`src/rtl/sop_sweep_pkg.sv`:
```
// sop_sweep_pkg: shared types and constants for the SOP truth-table sweeper.
//   state_e        : sequencer states
//   N_ROWS         : number of input rows of the 4-input function
//   EXPECTED_MASK_DEF : golden truth table (minterms 2, 9, 13, 15)
//   SETTLE_CNT_W   : width of the settle counter (SETTLE_CYCLES <= 2**SETTLE_CNT_W)
package sop_sweep_pkg;

  typedef enum logic [1:0] {
    IDLE,
    DRIVE,
    EMIT,
    DONE
  } state_e;

  localparam int unsigned N_ROWS            = 16;
  localparam logic [15:0] EXPECTED_MASK_DEF = 16'hA204;
  localparam int unsigned SETTLE_CNT_W      = 8;

endpackage

```
`src/rtl/sop_sweep_controller.sv`:
```
// sop_sweep_controller: sweeps a 4-input combinational function through all
// 16 rows, holds each input vector for SETTLE_CYCLES, samples the result,
// streams it over a valid/ready port and accumulates the truth table.
// Optional macro: SOP_SWEEP_CHECK_EN enables the golden-mask compare that
// drives mismatch; otherwise mismatch is tied low.
// Ports:
//   clk, reset         : clock (rising edge), synchronous active-high reset
//   start              : begin a sweep (sampled only when idle)
//   busy, done         : sweep in progress / one-cycle completion pulse
//   vec_out            : {w,x,y,z} driven to the function, equals row index
//   f_in               : function output
//   row_valid/ready    : row result handshake
//   row_idx, row_val   : presented row and its sampled result
//   tt_mask, ones_cnt  : accumulated truth table and count of ones
//   mismatch           : tt_mask differs from EXPECTED_MASK
module sop_sweep_controller
  import sop_sweep_pkg::*;
#(
  parameter int unsigned SETTLE_CYCLES = 1,
  parameter logic [15:0] EXPECTED_MASK = EXPECTED_MASK_DEF
) (
  input  logic        clk,
  input  logic        reset,
  input  logic        start,
  output logic        busy,
  output logic        done,
  output logic [3:0]  vec_out,
  input  logic        f_in,
  output logic        row_valid,
  input  logic        row_ready,
  output logic [3:0]  row_idx,
  output logic        row_val,
  output logic [15:0] tt_mask,
  output logic [4:0]  ones_cnt,
  output logic        mismatch
);

  localparam logic [SETTLE_CNT_W-1:0] SETTLE_LAST = SETTLE_CNT_W'(SETTLE_CYCLES - 1);

  state_e                  state_q, state_d;
  logic [3:0]              idx_q, idx_d;
  logic [SETTLE_CNT_W-1:0] cnt_q, cnt_d;
  logic                    val_q, val_d;
  logic [15:0]             mask_q, mask_d;
  logic [4:0]              ones_q, ones_d;
`ifdef SOP_SWEEP_CHECK_EN
  logic                    mis_q, mis_d;
`endif

  always_comb begin
    state_d = state_q;
    idx_d   = idx_q;
    cnt_d   = cnt_q;
    val_d   = val_q;
    mask_d  = mask_q;
    ones_d  = ones_q;
`ifdef SOP_SWEEP_CHECK_EN
    mis_d   = mis_q;
`endif
    unique case (state_q)
      IDLE: begin
        if (start) begin
          state_d = DRIVE;
          idx_d   = '0;
          cnt_d   = '0;
          mask_d  = '0;
          ones_d  = '0;
`ifdef SOP_SWEEP_CHECK_EN
          mis_d   = 1'b0;
`endif
        end
      end
      DRIVE: begin
        if (cnt_q == SETTLE_LAST) begin
          val_d         = f_in;
          mask_d[idx_q] = f_in;
          ones_d        = ones_q + 5'(f_in);
          cnt_d         = '0;
          state_d       = EMIT;
        end else begin
          cnt_d = cnt_q + SETTLE_CNT_W'(1);
        end
      end
      EMIT: begin
        if (row_ready) begin
          if (idx_q == 4'hF) begin
            state_d = DONE;
`ifdef SOP_SWEEP_CHECK_EN
            // mask is already final here, so the flag is valid during DONE
            mis_d   = (mask_q != EXPECTED_MASK);
`endif
          end else begin
            idx_d   = idx_q + 4'd1;
            state_d = DRIVE;
          end
        end
      end
      DONE: state_d = IDLE;
      default: state_d = IDLE;
    endcase
  end

  always_ff @(posedge clk) begin
    if (reset) begin
      state_q <= IDLE;
      idx_q   <= '0;
      cnt_q   <= '0;
      val_q   <= 1'b0;
      mask_q  <= '0;
      ones_q  <= '0;
`ifdef SOP_SWEEP_CHECK_EN
      mis_q   <= 1'b0;
`endif
    end else begin
      state_q <= state_d;
      idx_q   <= idx_d;
      cnt_q   <= cnt_d;
      val_q   <= val_d;
      mask_q  <= mask_d;
      ones_q  <= ones_d;
`ifdef SOP_SWEEP_CHECK_EN
      mis_q   <= mis_d;
`endif
    end
  end

  // vec_out and row_idx share one register: both advance only on DRIVE entry
  assign vec_out   = idx_q;
  assign row_idx   = idx_q;
  assign row_val   = val_q;
  assign row_valid = (state_q == EMIT);
  assign busy      = (state_q == DRIVE) || (state_q == EMIT);
  assign done      = (state_q == DONE);
  assign tt_mask   = mask_q;
  assign ones_cnt  = ones_q;
`ifdef SOP_SWEEP_CHECK_EN
  assign mismatch  = mis_q;
`else
  assign mismatch  = 1'b0;
`endif

endmodule

```
`config.mk`:
```
export PLATFORM = ihp-sg13g2
export DESIGN_NAME = sop_sweep_controller
export DESIGN_NICKNAME = d
export VERILOG_FILES = /design/src/rtl/sop_sweep_pkg.sv /design/src/rtl/sop_sweep_controller.sv
export SDC_FILE = /design/constraint.sdc
export NUM_CORES = 1
export LEC_CHECK = 0
export BUFFER_PORTS_ARGS = -buffer_cell sg13g2_buf_4
export CAP_MARGIN = 10
export CORE_UTILIZATION = 30
export CTS_BUF_LIST = sg13g2_buf_2 sg13g2_buf_4 sg13g2_buf_8
export DETAILED_ROUTE_END_ITERATION = 7
export MAX_ROUTING_LAYER = Metal4
export PLACE_DENSITY_LB_ADDON = 0.08
export SYNTH_ARGS = -nofsm -noshare
export SYNTH_HDL_FRONTEND = slang
export SYNTH_SLANG_ARGS = --single-unit
```
`constraint.sdc`:
```
create_clock -name clk -period 1.1 [get_ports clk]
set_input_delay 0.11 -clock clk [delete_from_list [all_inputs] [get_ports clk]]
set_output_delay 0.11 -clock clk [all_outputs]
set_load 0.05 [all_outputs]
```
## Word-level counts from Yosys, hierarchy flattened

Cells that the tools add are included.

- Bits in registers: 36
- Input port bits: 5
- Output and inout port bits: 34
- Logic and storage cells: 51

- Add/sub/neg operators: 3
- Order comparisons: 2
- Equality and inequality tests: 8
- Multiplexer cells: 21
- Reductions and logical operators: 11

Operators with widths:

| kind | count |
|---|---|
| 16-bit two-way mux | 2 |
| 16-bit one-hot mux with 2 select lines | 1 |
| 16-bit bitwise mux | 1 |
| 8-bit two-way mux | 2 |
| 8-bit one-hot mux with 2 select lines | 1 |
| 4-bit two-way mux | 3 |
| 5-bit two-way mux | 2 |
| 5-bit one-hot mux with 2 select lines | 1 |
| 8-bit by 1-bit adder with 8-bit output (second input constant) | 1 |
| 8-bit zero test | 1 |
| 2-bit two-way mux | 4 |
| 2-bit one-hot mux with 4 select lines | 1 |
| 4-bit one-hot mux with 2 select lines | 1 |
| 2-bit inequality test (second input constant) | 3 |
| 3-bit AND reduction | 2 |
| 5-bit by 1-bit adder with 5-bit output | 1 |
| 4-bit by 5-bit less-than comparator with 1-bit output (second input constant) | 1 |
| 4-bit by 1-bit adder with 4-bit output (second input constant) | 1 |
| 1-bit demux with 4-bit select | 1 |
| 2-bit equality test (second input constant) | 2 |
| 4-bit equality test (second input constant) | 1 |
| 4-bit by 1-bit greater-or-equal comparator with 1-bit output (second input constant) | 1 |
| 2-bit AND reduction | 2 |
| 4-bit AND reduction | 1 |
| other kinds (7) | 8 |

## Depth between registers and ports, before layout

Gate-level depths: netlist (run 1).

- Depth in word-level cells: 7
- Gate-level depth with buffers: 6
- Mapped depth without buffers: 4

## Worst setup path after synthesis (run 1)

Ideal clock, no wire load.

- Kind: reg-to-reg
- Start point: register idx_q[0], in the netlist row_idx[0]
- End point: register mask_q[11], in the netlist tt_mask[11]
- Setup time: 0.118 ns
- Arrival time: 1.017 ns
- Required time: 0.982 ns
- Path slack: -0.034 ns
- Cell stages (with the launch flop): 6
- Period minus slack after synthesis: 1.134 ns
- Cells stage by stage: dfrbpq_1 > buf_1 > nand2_1 > nor4_2 > nand3_1 > mux2_1

- Cells in the longest elaborated chain, start to end: 7
- Elaborated cells on any way between the ends: 8

RTL lines:

| what | RTL line | source |
|---|---|---|
| start: declaration | sop_sweep_controller.sv:41 | `logic [3:0] idx_q, idx_d;` |
| start signal: assignment | sop_sweep_controller.sv:116 | `idx_q <= idx_d;` |
| 4-bit by 5-bit less-than comparator with 1-bit output (not written as such) / 4-bit by 1-bit greater-or-equal comparator with 1-bit output (equally long branches) | sop_sweep_controller.sv:76 | `mask_d[idx_q] = f_in;` |
| 1-bit logical AND (not written as such) | sop_sweep_controller.sv:76 |  |
| 1-bit two-way mux (not written as such) | sop_sweep_controller.sv:76 |  |
| 1-bit demux with 4-bit select * | sop_sweep_controller.sv:76 |  |
| 16-bit bitwise mux * | sop_sweep_controller.sv:76 |  |
| 16-bit two-way mux * | sop_sweep_controller.sv:74 | `if (cnt_q == SETTLE_LAST) begin` |
| 16-bit one-hot mux with 2 select lines * | sop_sweep_controller.sv:60 | `unique case (state_q)` |
| end signal: assignment | sop_sweep_controller.sv:119 | `mask_q <= mask_d;` |
| end: declaration | sop_sweep_controller.sv:44 | `logic [15:0] mask_q, mask_d;` |

Every way passes the cells marked *; elsewhere a longest branch is shown, timed or not. The select of a mux whose other input is x is not followed.
A chain may end at the register's enable or synchronous reset.

## Worst setup path in the final report (run 1)

- Start point: register cnt_q[7]
- End point: register mask_q[3], in the netlist tt_mask[3]

- Cells in the longest elaborated chain, start to end: 3

RTL lines:

| what | RTL line | source |
|---|---|---|
| start: declaration | sop_sweep_controller.sv:42 | `logic [SETTLE_CNT_W-1:0] cnt_q, cnt_d;` |
| start signal: assignment | sop_sweep_controller.sv:117 | `cnt_q <= cnt_d;` |
| 8-bit zero test | sop_sweep_controller.sv:74 |  |
| 2-bit inequality test (no source line) | -- |  |
| 3-bit AND reduction (no source line) | -- |  |

No other way between the ends.

==> flow_metrics.py, run 1 <==
metrics = {
    "outcome": {
        "status": "complete, but fails checks",
        "violations": "negative setup slack",
    },
    "synthesis": {
        "syn_avg_cell_area_um2": 16.67,
        "ys_types": 30,
        "netlist_instances": 219,
        "ys_seq_area_share_pct": 48.31,
        "netlist_area_mm2": 0.003651,
        "yosys_warnings": 1,
        "ys_ff_latch": 36,
    },
    "floorplanning": {
        "die_y_um": 145.3,
        "rows": 28,
        "die-area_mm2": 0.02112,
        "die_w_um": 145.3,
        "start_util_pct": 31.38,
        "nWellTaps": 0,
        "io_pins": 39,
        "core-area_mm2": 0.01163,
    },
    "setup_path": {
        "end_kind": "flip-flop",
        "endpoint": "tt_mask[3]",
        "crit_required_ps": 1220,
        "slowest_delay_ps": 250,
        "crit_fanout": 5,
        "critical_path_depth": 5,
        "worstSetupStartpoint": "cnt_q[7]",
        "worstPathArrival_ps": 1230,
        "r2r_slack_ps": -9,
        "crit_buf_inv": 1,
        "worstRegToRegCells": 5,
        "rr_endpoint": "tt_mask[3]",
        "critPathTopFamily": "simple AND/OR/NAND/NOR gates",
        "critPathLaunchType": "flip-flop",
        "slowest_stage": "or4_1",
        "crit_chain": "or4_1 > buf_4 > nor4_2 > nand3_1 > mux2_1",
        "critPathKind": "flip-flop to flip-flop",
        "r2r-start": "cnt_q[7]",
    },
    "global_routing": {
        "grt_pass1_wl_mm": 11.79,
        "grt_pass1_vias": 1884,
        "grt_use_metal3_pct": 8.362,
        "grt_max_degree": 9,
        "metal2_usage_pct": 12.12,
        "top_usage_layer": "Metal2",
        "grt_overflow": 0,
        "gr-usage-all-layers_pct": 6.979,
        "metal4_usage_pct": 0,
        "antenna_found_initial": 0,
    },
    "layout": {
        "design_area_mm2": 0.004850,
        "drive_gt1_share_pct": 22.02,
        "final_cell_mix": "51 x buf_4, 36 x dfrbpq_1, 36 x tiehi",
        "diodes": 0,
        "layout_commonest_cell": "buf_4",
        "final_nets": 330,
        "area_growth_pct": 32.85,
        "final_core_utilization_pct": 41.69,
    },
    "timing": {
        "drv_fanout": 0,
        "hold_viol": 0,
        "drv_slew": 0,
        "period_share_pct": 100.8,
        "timing.fmax_ghz": 0.9015,
        "finalClockSkew_ps": 5.327,
        "setup_viol": 2,
        "finalCriticalPeriod_ps": 1109,
        "tightestPinTransition_ps": 212.9,
        "finalWorstSetupSlack_ps": -9.309,
        "rsz0062_at_grt": "true",
        "relSlewSlack_pct": 91.51,
    },
    "clocking": {
        "cts_max_level": 3,
        "cts_tree": "done",
        "cts_num_sinks": 36,
        "clkLatencyLatePin_ps": 240,
        "postCtsHoldBufs": 0,
        "cts_inserted_buffers": 9,
        "cts-root-buf": "buf_4",
        "path_clk_slew_ps": 40,
        "clock_path_buffers": 2,
    },
    "detailed_routing": {
        "drtAntennaViolNets": 0,
        "via_count": 1698,
        "viasPerCell": 5.193,
        "firstDrtPassIters": 4,
        "wl_mm": 7.157,
        "drc": 0,
        "avgRoutedWirePerCell_um": 21.89,
        "drtIter0Drc": 76,
    },
    "placement": {
        "placed_cell_area_mm2": 0.004609,
        "gp_congestion": 0.5835,
        "hpwl_mm": 5.677,
        "port_buffers": 37,
    },
    "pwr": {
        "power.density_mw_per_mm2": 542.2,
        "peakVddDrop_mv": 7.705,
        "p_leak_nw": 442.6,
    },
    "flow_run": {
        "cap_violations": 0,
    },
    "min_path": {
        "holdPathStages": 2,
        "hp-class": "input port to flip-flop",
    },
}
==> cell type report <==
class	count	area (um^2)
Clock buffer	9	130.6
Clock inverter	4	21.77
Fill cell	753	6784
Inverter	8	43.55
Multi-Input combinational cell	157	1722
Sequential cell	36	1764
Tie cell	37	268.5
Timing Repair Buffer	76	899.9
==> state kept, by name (all words and copies together), names as in the netlist <==
| name | cells |
|---|---|
| ones_cnt | 5 |
| cnt_q | 8 |
| row_idx | 4 |
| state_q | 2 |
| row_val | 1 |
| tt_mask | 16 |
==> Yosys cell counts <==
master	count	area share [%]
dfrbpq_1	36	48
nand2_1	25	5.0
mux2_1	21	10
nor2_1	21	4.2
and2_1	20	5.0
buf_1	11	2.2
o21ai_1	9	2.2
a21oi_1	8	2.0
inv_1	8	1.2
nand3_1	7	1.7
nand2b_1	5	1.2
nor3_1	5	1.2
a22oi_1	4	1.2
buf_4	4	1.6
nand4_1	4	1.2
nor4_1	4	1.2
nor4_2	4	2.4
nor2b_1	3	0.75
nor3_2	3	1.3
or4_1	3	1.2
xnor2_1	3	1.2
a21o_1	2	0.70
or2_1	2	0.50
and3_1	1	0.35
buf_2	1	0.25
nand2b_2	1	0.40
nand3b_1	1	0.35
or3_1	1	0.35
tiehi	1	0.20
tielo	1	0.20
==> power breakdown <==
| group | total (mW) | internal, mW | switching [mW] |
|---|---|---|---|
| sequential | 1.79 | 1.78 | 0.00750 |
| combinational | 0.204 | 0.0782 | 0.126 |
| clock | 0.637 | 0.310 | 0.326 |
==> cells by family (layout without fill, tap and decap cells) <==
family / count (synthesis) / after routing / synth area share [%]
and+or+nand+nor: 110 / 110 / 28.33
AOI/OAI and AO/OA: 23 / 23 / 6.109
buffers and inverters: 24 / 97 / 5.219
DFF: 36 / 36 / 48.31
muxes: 21 / 21 / 10.44
other: 2 / 37 / 0.3976
xor gates and xnor gates: 3 / 3 / 1.193
==> routing by layer <==
metal / routed length, um / part of all wire, % / vias up
Metal1: - / - / 947
Metal2: 3863 / 54 / 747
Metal3: 3282 / 46 / 4
Metal4: 10 / 0.14 / 0
Metal5: 0 / 0 / -
==> worst min-delay path by stage <==
stage / start / endpoint
3_5_place_dp: reset / row_idx[0]
6_report: reset / row_idx[0]
4_1_cts: reset / row_idx[0]
2_1_floorplan: row_ready / state_q[1]
3_3_place_gp: reset / row_idx[0]
5_1_grt: reset / row_idx[0]
==> through the flow <==
stage | power (mW) | hold WS (ps) | cells | setup WS, ps | TNS [ps]
after floorplan | 1.934 | 275.7 | 254 | 7.121 | 0
after global placement | 2.007 | 275.0 | 311 | -23.82 | -49.35
after detailed placement | 2.005 | 274.8 | 311 | -30.99 | -68.17
after CTS | 2.642 | 22.12 | 325 | -28.67 | -81.78
after global routing | 2.730 | 12.22 | 327 | -90.81 | -697.5
final | 2.630 | 32.46 | 327 | -9.309 | -15.03
==> timing repair <==
item	in CTS	in global routing
pin swaps	4	1
gates cloned	0	0
endpoints found under the setup margin	7	23
setup buffers	1	2
resized for setup	2	6
(Power assumes the default switching activity.)
==> inputs of run 2 (changes only) <==
Settings changed: CAP_MARGIN 10 to 0, CORE_ASPECT_RATIO set to 1.5.
==> run 2 against run 1 <==
Against the previous run:
- the flow still finishes with violations (negative setup slack)
- highest routed layer unchanged
- global-route usage increased by 0.49 points
- register-to-register slack worse by 20 ps
- largest power group unchanged
- wire length rose by 8.8%
- combinational power increased by 7%
- core utilization is 0.74 points higher
- maximum frequency down 1.4%
- critical endpoint is now tt_mask[7]
- cell count up 3.4%
- worst hold slack gained 110 ps
- first-iteration DRC count is 42% higher
- critical path depth unchanged
==> flow_metrics.py, run 2 (synthesis results as in run 1) <==
metrics = {
    "flow_run": {
        "cap_violations": 0,
    },
    "detailed_routing": {
        "wl_mm": 7.784,
        "drtAntennaViolNets": 0,
        "drc": 0,
        "firstDrtPassIters": 4,
        "viasPerCell": 5.234,
        "drtIter0Drc": 108,
        "via_count": 1769,
        "avgRoutedWirePerCell_um": 23.03,
    },
    "setup_path": {
        "worstPathArrival_ps": 1240,
        "crit_required_ps": 1220,
        "end_kind": "flip-flop",
        "rr_endpoint": "tt_mask[7]",
        "worstRegToRegCells": 5,
        "worstSetupStartpoint": "cnt_q[2]",
        "crit_fanout": 6,
        "endpoint": "tt_mask[7]",
        "r2r-start": "cnt_q[2]",
        "critPathKind": "flip-flop to flip-flop",
        "r2r_slack_ps": -30,
        "critPathLaunchType": "flip-flop",
    },
    "floorplanning": {
        "rows": 35,
        "die_y_um": 170.1,
        "nWellTaps": 0,
        "die_w_um": 125.1,
        "core-area_mm2": 0.01188,
        "die-area_mm2": 0.02127,
        "io_pins": 39,
        "start_util_pct": 30.74,
    },
    "global_routing": {
        "grt_max_degree": 9,
        "gr-usage-all-layers_pct": 7.465,
        "antenna_found_initial": 0,
        "grt_pass1_vias": 1837,
        "grt_pass1_wl_mm": 12.13,
        "grt_overflow": 0,
    },
    "clocking": {
        "clock_path_buffers": 2,
        "clkLatencyLatePin_ps": 230,
        "cts_tree": "done",
        "cts_inserted_buffers": 9,
        "path_clk_slew_ps": 40,
        "cts_max_level": 3,
        "cts-root-buf": "buf_4",
        "cts_num_sinks": 36,
    },
    "timing": {
        "timing.fmax_ghz": 0.8886,
        "finalWorstSetupSlack_ps": -25.35,
        "drv_fanout": 0,
        "period_share_pct": 102.3,
        "rsz0062_at_grt": "true",
        "tightestPinTransition_ps": 340.9,
        "drv_slew": 0,
        "finalCriticalPeriod_ps": 1125,
        "finalClockSkew_ps": 3.239,
        "relSlewSlack_pct": 86.40,
        "setup_viol": 6,
        "fin_tns_setup_ps": -83.66,
        "hold_viol": 0,
    },
    "pwr": {
        "peakVddDrop_mv": 4.034,
        "p_leak_nw": 449.6,
        "finalPower_mw": 2.638,
        "power.density_mw_per_mm2": 523.6,
    },
    "layout": {
        "layoutNonFillerInstCount": 338,
        "final_nets": 341,
        "layout_commonest_cell": "buf_4",
        "diodes": 0,
        "drive_gt1_share_pct": 25.15,
        "area_growth_pct": 38.02,
        "final_cell_mix": "47 x buf_4, 36 x tiehi, 33 x dfrbpq_1",
        "final_core_utilization_pct": 42.43,
        "largest_reg_flops": 16,
    },
    "placement": {
        "port_buffers": 37,
        "hpwl_mm": 6.235,
        "dpl.cell_count": 314,
        "gp_congestion": 0.5541,
        "dp_slack_ps": -41.54,
    },
    "outcome": {
        "violations": "negative setup slack",
        "status": "complete, but fails checks",
    },
    "min_path": {
        "hp-class": "input port to flip-flop",
    },
}
[run 2: worst min path at each step]
stage | cells past startpoint | to | slack [ps] | startpoint
after detailed placement | 2 | row_val | 260 | reset
after global placement | 2 | row_val | 260 | reset
after floorplan | 3 | state_q[1] | 280 | row_ready
after CTS | 2 | row_val | 7 | reset
final | 4 | state_q[1] | 140 | row_ready
after global routing | 4 | state_q[1] | 120 | row_ready
[run 2: per-layer routing]
metal / vias up / routed length [um] / track usage (%)
Metal2: 775 / 4911 / 15.71
Metal5: - / 0 / -
Metal4: 0 / 79 / 0
Metal1: 983 / - / -
Metal3: 11 / 2792 / 6.884
[run 2: layout make-up]
type                       count  area (um^2)
clock buffer                   9        130.6
clock inverter                 4        21.77
fill                         770         6837
inverter                       8        43.55
multi-input combinational    157         1736
sequential                    36         1769
tie                           37        268.5
timing repair buffer          87         1069
[run 2: what timing repair did]
item	in CTS	in global routing
setup buffers	2	8
hold endpoints to repair	0	1
resized for setup	9	19
setup endpoints to repair	19	26
hold buffers	0	1
pin swaps	3	11
[run 2: through the flow]
stage | area, um^2 | hold slack, ps
floorplan | 3910 | 275.7
global placement | 4625 | 257.1
detailed placement | 4625 | 260.9
CTS | 4830 | 7.326
global route | 5039 | 123.1
finish | 5039 | 144.9
[run 2: power breakdown]
group / internal [mW] / total [mW] / switching (mW)
clock: 0.310 / 0.630 / 0.319
combinational: 0.0876 / 0.219 / 0.131
sequential: 1.78 / 1.79 / 0.00680
[run 2: worst max-delay path: stages, from the launching register on]
cell      delay [ps]
dfrbpq_1         190
or4_1            240
buf_8            100
nor4_2           190
nand2b_1         150
mux2_1           160
